File: src/rtl/jk_pkg.sv
// Shared types for the JK bank driver: sequencer states and per-bit {j,k} excitation codes.
package jk_pkg;

  typedef enum logic [1:0] {
    StIdle,
    StDrive,
    StWait,
    StCheck
  } state_e;

  // Excitation codes packed as {j, k}
  localparam logic [1:0] ExHold   = 2'b00;
  localparam logic [1:0] ExSet    = 2'b10;
  localparam logic [1:0] ExReset  = 2'b01;
  localparam logic [1:0] ExToggle = 2'b11;

endpackage

File: src/rtl/jk_bank_driver_if.sv
// Target handshake plus JK bank wiring between the driver (master) and the bank/producer side.
interface jk_bank_driver_if #(
  parameter int unsigned WIDTH = 4
) ();

  logic             tgt_valid;
  logic             tgt_ready;
  logic [WIDTH-1:0] tgt_data;
  logic [WIDTH-1:0] q_in;
  logic [WIDTH-1:0] j;
  logic [WIDTH-1:0] k;
  logic             done;
  logic             err;

  modport master (
    input  tgt_valid,
    input  tgt_data,
    input  q_in,
    output tgt_ready,
    output j,
    output k,
    output done,
    output err
  );

  modport slave (
    output tgt_valid,
    output tgt_data,
    output q_in,
    input  tgt_ready,
    input  j,
    input  k,
    input  done,
    input  err
  );

endinterface

File: src/rtl/jk_excite.sv
// Combinational excitation for one JK flop: picks {j,k} that moves q toward t.
module jk_excite
  import jk_pkg::*;
#(
  parameter bit USE_TOGGLE = 1'b0
) (
  input  logic q,
  input  logic t,
  output logic j,
  output logic k
);

  logic [1:0] ex;

  always_comb begin
    ex = ExHold;
    if (q != t) begin
      if (USE_TOGGLE) begin
        ex = ExToggle;
      end else if (t) begin
        ex = ExSet;
      end else begin
        ex = ExReset;
      end
    end
  end

  assign {j, k} = ex;

endmodule

File: src/rtl/jk_bank_driver.sv
// Drives a bank of JK flops to a requested word: pulse excitation, settle, read back, retry.
module jk_bank_driver
  import jk_pkg::*;
#(
  parameter int unsigned WIDTH      = 4,
  parameter int unsigned SETTLE     = 2,
  parameter int unsigned MAX_RETRY  = 3,
  parameter bit          USE_TOGGLE = 1'b0
) (
  input logic              clk,
  input logic              rst,
  jk_bank_driver_if.master bus
);

  state_e           state_q;
  logic [WIDTH-1:0] tgt_q;
  logic [WIDTH-1:0] j_q;
  logic [WIDTH-1:0] k_q;
  logic [3:0]       settle_q;
  logic [2:0]       retry_q;
  logic             ready_q;
  logic             done_q;
  logic             err_q;

  logic [WIDTH-1:0] ex_tgt;
  logic [WIDTH-1:0] ex_j;
  logic [WIDTH-1:0] ex_k;

  // Fresh targets excite from tgt_data; retries excite from the captured target.
  assign ex_tgt = (state_q == StIdle) ? bus.tgt_data : tgt_q;

  for (genvar i = 0; i < WIDTH; i++) begin : g_excite
    jk_excite #(
      .USE_TOGGLE(USE_TOGGLE)
    ) u_excite (
      .q(bus.q_in[i]),
      .t(ex_tgt[i]),
      .j(ex_j[i]),
      .k(ex_k[i])
    );
  end

  always_ff @(posedge clk or posedge rst) begin
    if (rst) begin
      state_q  <= StIdle;
      tgt_q    <= '0;
      j_q      <= '0;
      k_q      <= '0;
      settle_q <= '0;
      retry_q  <= '0;
      ready_q  <= 1'b0;
      done_q   <= 1'b0;
      err_q    <= 1'b0;
    end else begin
      done_q <= 1'b0;
      err_q  <= 1'b0;
      unique case (state_q)
        StIdle: begin
          j_q <= '0;
          k_q <= '0;
          if (bus.tgt_valid && ready_q) begin
            tgt_q   <= bus.tgt_data;
            j_q     <= ex_j;
            k_q     <= ex_k;
            retry_q <= '0;
            ready_q <= 1'b0;
            state_q <= StDrive;
          end else begin
            ready_q <= 1'b1;
          end
        end
        StDrive: begin
          j_q      <= '0;
          k_q      <= '0;
          // WAIT spans SETTLE edges counting down to zero.
          settle_q <= 4'(SETTLE - 1);
          state_q  <= StWait;
        end
        StWait: begin
          if (settle_q == '0) begin
            state_q <= StCheck;
          end else begin
            settle_q <= settle_q - 4'd1;
          end
        end
        StCheck: begin
          if (bus.q_in == tgt_q) begin
            done_q  <= 1'b1;
            ready_q <= 1'b1;
            state_q <= StIdle;
          end else if (retry_q < 3'(MAX_RETRY)) begin
            retry_q <= retry_q + 3'd1;
            j_q     <= ex_j;
            k_q     <= ex_k;
            state_q <= StDrive;
          end else begin
            err_q   <= 1'b1;
            ready_q <= 1'b1;
            state_q <= StIdle;
          end
        end
        default: state_q <= StIdle;
      endcase
    end
  end

  assign bus.tgt_ready = ready_q;
  assign bus.j         = j_q;
  assign bus.k         = k_q;
  assign bus.done      = done_q;
  assign bus.err       = err_q;

  done_err_exclusive: assert property (@(posedge clk) disable iff (rst) !(done_q && err_q));

endmodule
File: src/flat_wrapper.sv
// flat-port wrapper written by rule: the top's interface ports become plain ports
module jk_bank_driver_flat import jk_pkg::*;
#(
  parameter int unsigned WIDTH      = 4,
  parameter int unsigned SETTLE     = 2,
  parameter int unsigned MAX_RETRY  = 3,
  parameter bit          USE_TOGGLE = 1'b0
)
  (clk, rst, bus_tgt_valid, bus_tgt_data, bus_q_in, bus_tgt_ready, bus_j, bus_k, bus_done, bus_err);
  jk_bank_driver_if #(.WIDTH(WIDTH)) bus_i ();
  input logic clk;
  input logic rst;
  input wire logic [$bits(bus_i.tgt_valid)-1:0] bus_tgt_valid;
  input wire logic [$bits(bus_i.tgt_data)-1:0] bus_tgt_data;
  input wire logic [$bits(bus_i.q_in)-1:0] bus_q_in;
  output wire logic [$bits(bus_i.tgt_ready)-1:0] bus_tgt_ready;
  output wire logic [$bits(bus_i.j)-1:0] bus_j;
  output wire logic [$bits(bus_i.k)-1:0] bus_k;
  output wire logic [$bits(bus_i.done)-1:0] bus_done;
  output wire logic [$bits(bus_i.err)-1:0] bus_err;
  assign bus_i.tgt_valid = bus_tgt_valid;
  assign bus_i.tgt_data = bus_tgt_data;
  assign bus_i.q_in = bus_q_in;
  assign bus_tgt_ready = bus_i.tgt_ready;
  assign bus_j = bus_i.j;
  assign bus_k = bus_i.k;
  assign bus_done = bus_i.done;
  assign bus_err = bus_i.err;
  jk_bank_driver #(.WIDTH(WIDTH), .SETTLE(SETTLE), .MAX_RETRY(MAX_RETRY), .USE_TOGGLE(USE_TOGGLE)) u_core (.clk(clk), .rst(rst), .bus(bus_i));
endmodule
File: config.mk
export PLATFORM = ihp-sg13g2
export DESIGN_NAME = jk_bank_driver_flat
export DESIGN_NICKNAME = d
export VERILOG_FILES = /design/src/rtl/jk_pkg.sv /design/src/rtl/jk_bank_driver_if.sv /design/src/rtl/jk_excite.sv /design/src/rtl/jk_bank_driver.sv /design/src/flat_wrapper.sv
export SDC_FILE = /design/constraint.sdc
export NUM_CORES = 1
export LEC_CHECK = 0
export BUFFER_PORTS_ARGS = -buffer_cell sg13g2_buf_1
export CAP_MARGIN = 25
export CORE_MARGIN = 30
export CORE_UTILIZATION = 50
export CTS_CLUSTER_DIAMETER = 200
export DETAILED_ROUTE_END_ITERATION = 16
export GPL_ROUTABILITY_DRIVEN = 0
export HOLD_SLACK_MARGIN = 0.06
export PLACE_DENSITY = 0.79
export SYNTH_ARGS = -nofsm -noshare
export SYNTH_HDL_FRONTEND = slang
export SYNTH_SLANG_ARGS = --single-unit
File: constraint.sdc
create_clock -name clk -period 1.1 [get_ports clk]
set_clock_uncertainty 0.05 [all_clocks]
set_input_delay 0.275 -clock clk [delete_from_list [all_inputs] [get_ports clk]]
set_output_delay 0.275 -clock clk [all_outputs]
set_load 0.03 [all_outputs]
After elaboration in Yosys (flattened, before gate mapping)
Cells that the tools add are included.
Cells by class
  add/sub/neg operators: 2
  order comparisons: 1
  equality and inequality tests: 14
  muxes and demuxes: 37
  reductions and logical operators: 12
Operators by type and width (count)
  two-way mux 4 bit: 8
  case mux 4 bit (3 select lines): 2
  two-way mux 2 bit: 11
  two-way mux 1 bit: 9
  two-way mux 3 bit: 3
  case mux 2 bit (4 select lines): 1
  case mux 4 bit (2 select lines): 1
  AND reduction 2 bit: 4
  != test 2 bit (second input constant): 3
  case mux 3 bit (2 select lines): 1
  equality test 2 bit (second input constant): 2
  equality test 4 bit: 1
  zero test 4 bit: 1
  != test 1 bit: 4
  != test 2 x 1 -> 1 bit (second input constant): 2
  AND reduction 4 bit: 1
  nonzero test 2 bit: 2
  subtractor 4 x 1 -> 4 bit (second input constant): 1
  adder 3 x 1 -> 3 bit (second input constant): 1
  less-than comparator 3 x 2 -> 1 bit (second input constant): 1
  != test 3 x 2 -> 1 bit (second input constant): 1
  AND reduction 3 bit: 1
  nonzero test 3 bit: 1
  equality test 2 x 1 -> 1 bit (second input constant): 1
  other kinds (3): 3
Word-level totals
  bits in registers: 24
  input bits: 11
  output and inout port bits: 11

Depth between registers and ports, before layout
Gate-level depths: netlist of the first run.
  depth after elaboration: 7
  depth in mapped cells: 6
  depth with buffers taken out: 4

By module
From an unflattened synthesis of the first run, not the netlist that was laid out.
Second synthesis, totals
  cells, all modules: 132
  area total of the unflattened synthesis: 2218.9 µm²
Modules (own cells, without submodules)
  jk_bank_driver: instances 1, cells an instance 124, area an instance 2146.4 µm², sequential area each 1175.7 µm²
  jk_excite: instances 4, cells an instance 2, area an instance 18.1 µm², sequential area each 0.0 µm²

Worst setup path after synthesis of the first run
No wires, ideal clock.
  path type: input port to flip-flop
  start point: input bus_q_in[1]
  end point: register u_core.retry_q[0]
  library setup time: 119 ps
  arrival: 806 ps
  setup slack: 125 ps
  cell stages on the path: 5
  path through: xnor2_1 > nand4_1 > buf_4 > mux2_1 > a21o_1
On the way
  word-level cells in the longest chain between the ends: 3
Ends and longest elaborated chain
  from (decl): line flat_wrapper.sv:15  | input wire logic [$bits(bus_i.q_in)-1:0] bus_q_in;
  equality test 4 bit: line jk_bank_driver.sv:87  | if (bus.q_in == tgt_q) begin
  != test 2 bit (no line)
  AND reduction 4 bit (no line)
  to (signal assigned): line jk_bank_driver.sv:92  | retry_q <= retry_q + 3'd1;
  to (decl): line jk_bank_driver.sv:20  | logic [2:0] retry_q;
Every way passes these cells.
A chain may end at the register's enable or synchronous reset.

Worst setup path after layout of the first run
  start point: register u_core.retry_q[0]
  end point: register u_core.j_q[3] (netlist: u_core.bus.j[3])
On the way
  word-level cells in the longest chain between the ends: 3
Ends and longest elaborated chain
  less-than comparator 3 x 2 -> 1 bit: line jk_bank_driver.sv:91  | end else if (retry_q < 3'(MAX_RETRY)) begin
  != test 2 x 1 -> 1 bit (no line)
  AND reduction 3 bit (no line)
  to (signal assigned): line jk_bank_driver.sv:63  | j_q <= ex_j;
  to (signal assigned): line jk_bank_driver.sv:93  | j_q <= ex_j;
  to (decl): line jk_bank_driver.sv:17  | logic [WIDTH-1:0] j_q;
Every way passes these cells.

==> results of run 1 <==
[layout by cell type, fill, tap and decap left out, drive strengths merged]
| cell | Yosys | layout |
|---|---|---|
| nor3 | 8 | 8 |
| nor4 | 1 | 1 |
| nor2 | 7 | 7 |
| and2 | 5 | 5 |
| buf | 6 | 43 |
| a21o | 7 | 7 |
| nand4 | 1 | 1 |
| a22oi | 3 | 3 |
| or2 | 1 | 1 |
| o21ai | 11 | 11 |
| xnor2 | 4 | 4 |
| dfrbpq | 24 | 24 |
| a21oi | 9 | 9 |
| nand3b | 4 | 4 |
| inv | 13 | 13 |
| nor2b | 3 | 3 |
| nand2 | 16 | 16 |
| nand2b | 6 | 6 |
| mux2 | 5 | 5 |
[worst min-delay path, cell delays in order]
cell	delay [ps]
buf_1	60
nand2_1	30
o21ai_1	40
[synth_stat cells (3+ instances only)]
library cell,instances
dfrbpq_1,24
nand2_1,16
inv_1,13
o21ai_1,11
a21oi_1,8
a21o_1,7
nand2b_1,6
nor2_1,6
and2_1,5
mux2_1,5
nand3b_1,4
nor3_1,4
nor3_2,4
xnor2_1,4
a22oi_1,3
nor2b_1,3
[per-layer routing]
layer   GRT usage  up-vias  wire length [µm]
Metal1          -      540                 -
Metal2     0.0853      443              2210
Metal3     0.0584        6              1680
Metal4          0        0                44
Metal5          0        -                 0
[stage by stage]
stage / cells / area (µm²)
4_1_cts: 170 / 2550
2_1_floorplan: 134 / 2280
3_5_place_dp: 165 / 2500
3_3_place_gp: 165 / 2500
6_report: 171 / 2570
5_1_grt: 171 / 2570
[worst max path at each step]
| stage | start | end | slack [ps] | cells past startpoint |
|---|---|---|---|---|
| 2_1_floorplan | bus_q_in[1] | u_core.retry_q[0]$_DFFE_PP0P_ | 120 | 5 |
| 3_3_place_gp | bus_q_in[3] | u_core.bus.j[1]$_DFFE_PP0P_ | 10 | 6 |
| 3_5_place_dp | bus_q_in[3] | u_core.bus.tgt_ready$_DFFE_PP0P_ | -20 | 7 |
| 5_1_grt | u_core.retry_q[0]$_DFFE_PP0P_ | u_core.bus.j[1]$_DFFE_PP0P_ | 20 | 4 |
| 6_report | u_core.retry_q[0]$_DFFE_PP0P_ | u_core.bus.j[3]$_DFFE_PP0P_ | 80 | 4 |
| 4_1_cts | u_core.state_q[1]$_DFFE_PP0P_ | u_core.bus.j[2]$_DFFE_PP0P_ | 3 | 5 |
[final cells by class]
cell class	count	area, µm²	area share
multi-input combinational	91	938	0.365
sequential	24	1180	0.457
clock buffer	5	45.4	0.0176
inverter	13	70.8	0.0275
timing repair buffer	38	343	0.133
[what timing repair did]
action,4_1_cts,5_1_grt
endpoints found under the setup margin,0,12
setup buffers,0,1
hold buffers,0,0
[cell families after synthesis]
| family | count (synthesis) | synth area share |
|---|---|---|
| XOR/XNOR | 4 | 0.0255 |
| flip-flops | 24 | 0.516 |
| AND/OR/NAND/NOR | 52 | 0.211 |
| multiplexers | 5 | 0.0398 |
| AO/OA/AOI/OAI | 30 | 0.135 |
| buffers and inverters | 19 | 0.0717 |
[registers in the layout, summed over array words and instances, names as in the netlist]
| register | flops |
|---|---|
| u_core.bus.j | 4 |
| u_core.bus.done | 1 |
| u_core.settle_q | 4 |
| u_core.bus.tgt_ready | 1 |
| u_core.tgt_q | 4 |
| u_core.state_q | 2 |
| u_core.bus.k | 4 |
| u_core.bus.err | 1 |
| u_core.retry_q | 3 |
[power by group]
| group | switching (W) | internal (W) | total, W |
|---|---|---|---|
| clock | 0.000173 | 0.0000910 | 0.000264 |
| sequential | 0.000126 | 0.00156 | 0.00169 |
| combinational | 0.000630 | 0.000499 | 0.00113 |
| total | 0.000928 | 0.00215 | 0.00308 |
==> out/qor.yml, run 1 <==
clock_tree:
  clockBufferDepth: 2
  cts_max_level: 2
  cts_tree: "built"
  root_buffer: "buf_2"
  clock_latency_ps: 200
  cts_resized: 0
  cts_buffers: 5
  clock-sinks: 24
  clk_pin_slew_ps: 70
detailed_routing:
  dr.pass1.iters: 4
  wirelength_um: 3940
  route.detailed.drc: 0
  num_vias: 989
  wire_per_inst_um: 23.0
  drt_iter0_markers: 26
  ant_nets: 0
  via_per_inst: 5.78
worst_hold_path:
  min_path_type: "in2reg"
  worstHoldPathCells: 3
  whs_endpoint: "u_core.tgt_q[2]$_DFFE_PP0P_"
  hp-start: "bus_tgt_data[2]"
sta:
  setup_violations: 0
  whs_ps: 183
  rsz0062_at_grt: "no"
  final.period_utilization: 0.926
  worstMarginPinSlew_ps: 202
  timing.setup.tns_ps: 0
  slew_viol_final: 0
  setup_ws_ps: 81.5
  finalCriticalPeriod_ps: 1020
  drv_fanout: 0
  relSlewSlack: 0.920
  hold_viol_final: 0
  clock.fmax_mhz: 982
placed_design:
  pre_cts_slack_ps: -24.0
  io_buffers: 21
  place_hpwl_um: 3250
logic_synthesis:
  synth.largest_area_cell: "dfrbpq_1"
  synth.cell_area_um2: 2280
  synth_area_leaders: "dfrbpq_1, nand2_1, o21ai_1"
  ys_ff_latch: 24
  seq_area_frac_synth: 0.516
  yosysUniqueCellTypes: 25
  synth_top_cell_area_share: 0.516
  synthFlopType: "dfrbpq_1"
  synthCells: 134
  synth.avg_cell_area_um2: 17.0
  ys.warnings.count: 1
  syn_nets: 145
grt:
  grt_pass1_wl_um: 6280
  grt_pass1_vias: 1053
  overflow: 0
  grt_use_total: 0.0352
  antenna_found_initial: 0
  grt_max_degree: 9
floorplanning:
  initial_core_util: 0.527
  ios: 22
  dieArea_um2: 16300
  dieWidth_um: 127
  dieHeight_um: 127
  core_area_um2: 4320
  placementRows: 17
  taps: 0
power_and_ir_drop:
  p_per_area_nw_per_um2: 1200
  cellLeakagePower_nw: 118
  total_power_w: 0.00308
  ir_drop_mv: 16.5
critical_path:
  regToRegSetupSlack_ps: 80
  worst_setup_path_start_kind: "flip-flop"
  cp_data_required_time_ps: 1140
  reg2reg_from: "u_core.retry_q[0]$_DFFE_PP0P_"
  critical_path_arrival_ps: 1060
  path_max_fanout: 6
  cp_slowest_stage_delay_ps: 230
  reg2reg_depth: 4
  worst_r2r_endpoint: "u_core.bus.j[3]$_DFFE_PP0P_"
  cp_slowest_cell: "dfrbpq_1"
  crit_family: "compound AO/OA/AOI/OAI gates"
  path_cells: "a21oi_1 -> and2_1 -> a21oi_2 -> a21o_1"
  cp-end-kind: "flip-flop"
  critical_path_buf_inv_count: 0
  path_class: "reg2reg"
finish:
  finish.utilization: 0.596
  drive_above_1_share: 0.105
  nNetsFinal: 184
  areaGrowthSynthToFinish_pct: 13.0
  n_antenna_cell: 0
  fillers: 243
run:
  cap_violations: 0
run_status:
  status: "completed"
(Power assumes the default switching activity.)
==> inputs of run 2 (changes only) <==
MAX_ROUTING_LAYER = Metal4   (was not set)
==> out/qor.yml, run 2 (synthesis results as in run 1) <==
detailed_routing:
  ant_nets: 0  # unchanged
  drt_iter0_markers: 36  # was 26
  dr.pass1.iters: 4  # unchanged
  wire_per_inst_um: 23.1  # was 23.0 µm
  num_vias: 990  # was 989
  route.detailed.drc: 0  # unchanged
  via_per_inst: 5.79  # was 5.78
  wirelength_um: 3940  # about the same
clock_tree:
  cts_tree: "built"  # unchanged
  cts_buffers: 5  # unchanged
  clockBufferDepth: 2  # unchanged
  root_buffer: "buf_2"  # unchanged
  cts_max_level: 2  # unchanged
  clk_pin_slew_ps: 70  # about the same
  cts_resized: 0  # unchanged
  clock_latency_ps: 200  # about the same
  clock-sinks: 24  # unchanged
critical_path:
  path_max_fanout: 6  # unchanged
  reg2reg_depth: 4  # unchanged
  cp_slowest_cell: "dfrbpq_1"  # unchanged
  worst_setup_path_start_kind: "flip-flop"  # unchanged
  cp-end-kind: "flip-flop"  # unchanged
  path_class: "reg2reg"  # unchanged
  cp_slowest_stage_delay_ps: 230  # about the same
  critical_path_arrival_ps: 1070  # was 1060 ps
  path_cells: "a21oi_1 -> and2_1 -> a21oi_2 -> a21o_1"  # unchanged
  cp_data_required_time_ps: 1140  # about the same
power_and_ir_drop:
  p_per_area_nw_per_um2: 1200  # about the same
  ir_drop_mv: 16.4  # was 16.5 mV
  power_frac_clock: 0.087  # was 0.086
  internal_power_w: 0.00215  # about the same
  sw_frac_of_total: 0.302  # was 0.301
  netSwitchingPower_w: 0.000930  # was 0.000928 W
  total_power_w: 0.00308  # about the same
  cellLeakagePower_nw: 118  # unchanged
  pwr-share-comb: 0.365  # was 0.366
  pwr-share-seq: 0.548  # about the same
grt:
  antenna_found_initial: 0  # unchanged
  grt_pass1_vias: 1063  # was 1053
  grt_use_total: 0.0490  # was 0.0352
  overflow: 0  # unchanged
  grt_pass1_wl_um: 6310  # was 6280 µm
  grt_max_degree: 9  # unchanged
worst_hold_path:
  worstHoldPathCells: 3  # unchanged
  min_path_type: "in2reg"  # unchanged
placed_design:
  dp_cells: 165  # unchanged
  io_buffers: 21  # unchanged
  place_hpwl_um: 3250  # unchanged
  pre_cts_slack_ps: -24.0  # unchanged
floorplanning:
  placementRows: 17  # unchanged
  dieArea_um2: 16300  # unchanged
  initial_core_util: 0.527  # unchanged
  ios: 22  # unchanged
  core_area_um2: 4320  # unchanged
  dieHeight_um: 127  # unchanged
  dieWidth_um: 127  # unchanged
  taps: 0  # unchanged
finish:
  drive_above_1_share: 0.105  # unchanged
  most-common-layout-cells: "buf_1, dfrbpq_1, nand2_1"  # unchanged
  fillers: 243  # unchanged
  seq_area_um2: 1180  # unchanged
  final_common_cell: "buf_1"  # unchanged
  areaGrowthSynthToFinish_pct: 13.0  # unchanged
  final_cells: 171  # unchanged
  nNetsFinal: 184  # unchanged
  n_antenna_cell: 0  # unchanged
  finish.utilization: 0.596  # unchanged
  multi_input_area_um2: 938  # unchanged
sta:
  drv_fanout: 0  # unchanged
  relSlewSlack: 0.922  # was 0.920
  setup_violations: 0  # unchanged
  final.period_utilization: 0.934  # was 0.926
  rsz0062_at_grt: "no"  # unchanged
  hold_viol_final: 0  # unchanged
  finalCriticalPeriod_ps: 1030  # was 1020 ps
  clock.fmax_mhz: 974  # was 982 MHz
  setup_ws_ps: 73.1  # was 81.5 ps
  slew_viol_final: 0  # unchanged
  worstMarginPinSlew_ps: 195  # was 202 ps
run_status:
  status: "completed"  # unchanged
run:
  cap_violations: 0  # unchanged
==> run 2: cell counts in the layout (fill, tap and decap cells not counted) <==
No cell type changed its count.
==> run 2: power groups by stage <==
stage	Clock, W	Sequential (W)	Combinational [W]
floorplan	0	0.00179	0.000747
finish	0.000269	0.00169	0.00113
global route	0.000303	0.00171	0.00124
global placement	0	0.00171	0.00105
CTS	0.000278	0.00169	0.00109
detailed placement	0	0.00171	0.00109
==> run 2: layout make-up <==
cell class	count	area share
inverter	13	0.0275
clock buffer	5	0.0176
multi-input combinational	91	0.365
timing repair buffer	38	0.133
sequential	24	0.457
==> run 2: path summary, 6_finish.rpt <==
kind                       slack [ps]                      startpoint                             end
min                               180                 bus_tgt_data[2]     u_core.tgt_q[2]$_DFFE_PP0P_
max in group asynchronous         490                             rst   u_core.state_q[0]$_DFFE_PP0P_
min reg2reg                       260  u_core.settle_q[3]$_DFFE_PP0P_  u_core.settle_q[3]$_DFFE_PP0P_
max                                70   u_core.retry_q[0]$_DFFE_PP0P_     u_core.bus.j[3]$_DFFE_PP0P_
min in group asynchronous         330                             rst     u_core.bus.k[1]$_DFFE_PP0P_
max reg2reg                        70   u_core.retry_q[0]$_DFFE_PP0P_     u_core.bus.j[3]$_DFFE_PP0P_
==> run 2: timing repair <==
action | CTS | global route
setup buffers | 0 | 1
hold buffers | 0 | 0
endpoints found under the setup margin | 0 | 12
==> run 2: routing by layer <==
| metal | GRT usage | routed length (µm) | vias up |
|---|---|---|---|
| Metal2 | 0.0870 | 2190 | 436 |
| Metal5 | - | 0 | - |
| Metal4 | 0 | 97 | 0 |
| Metal3 | 0.0575 | 1660 | 14 |
| Metal1 | - | - | 540 |
==> run 2: through the flow <==
| stage | hold slack, ps | TNS [ps] | area [µm²] |
|---|---|---|---|
| finish | 180 | 0 | 2570 |
| global route | 178 | 0 | 2570 |
| CTS | 178 | 0 | 2550 |
| detailed placement | 246 | -50.4 | 2500 |
| global placement | 231 | 0 | 2500 |
| floorplan | 218 | 0 | 2280 |
==> run 2: critical path: cells and delay by family, from the launching register on <==
kind,cells,cell delay (ps)
simple gates,1,220
flops,1,230
compound gates,3,420
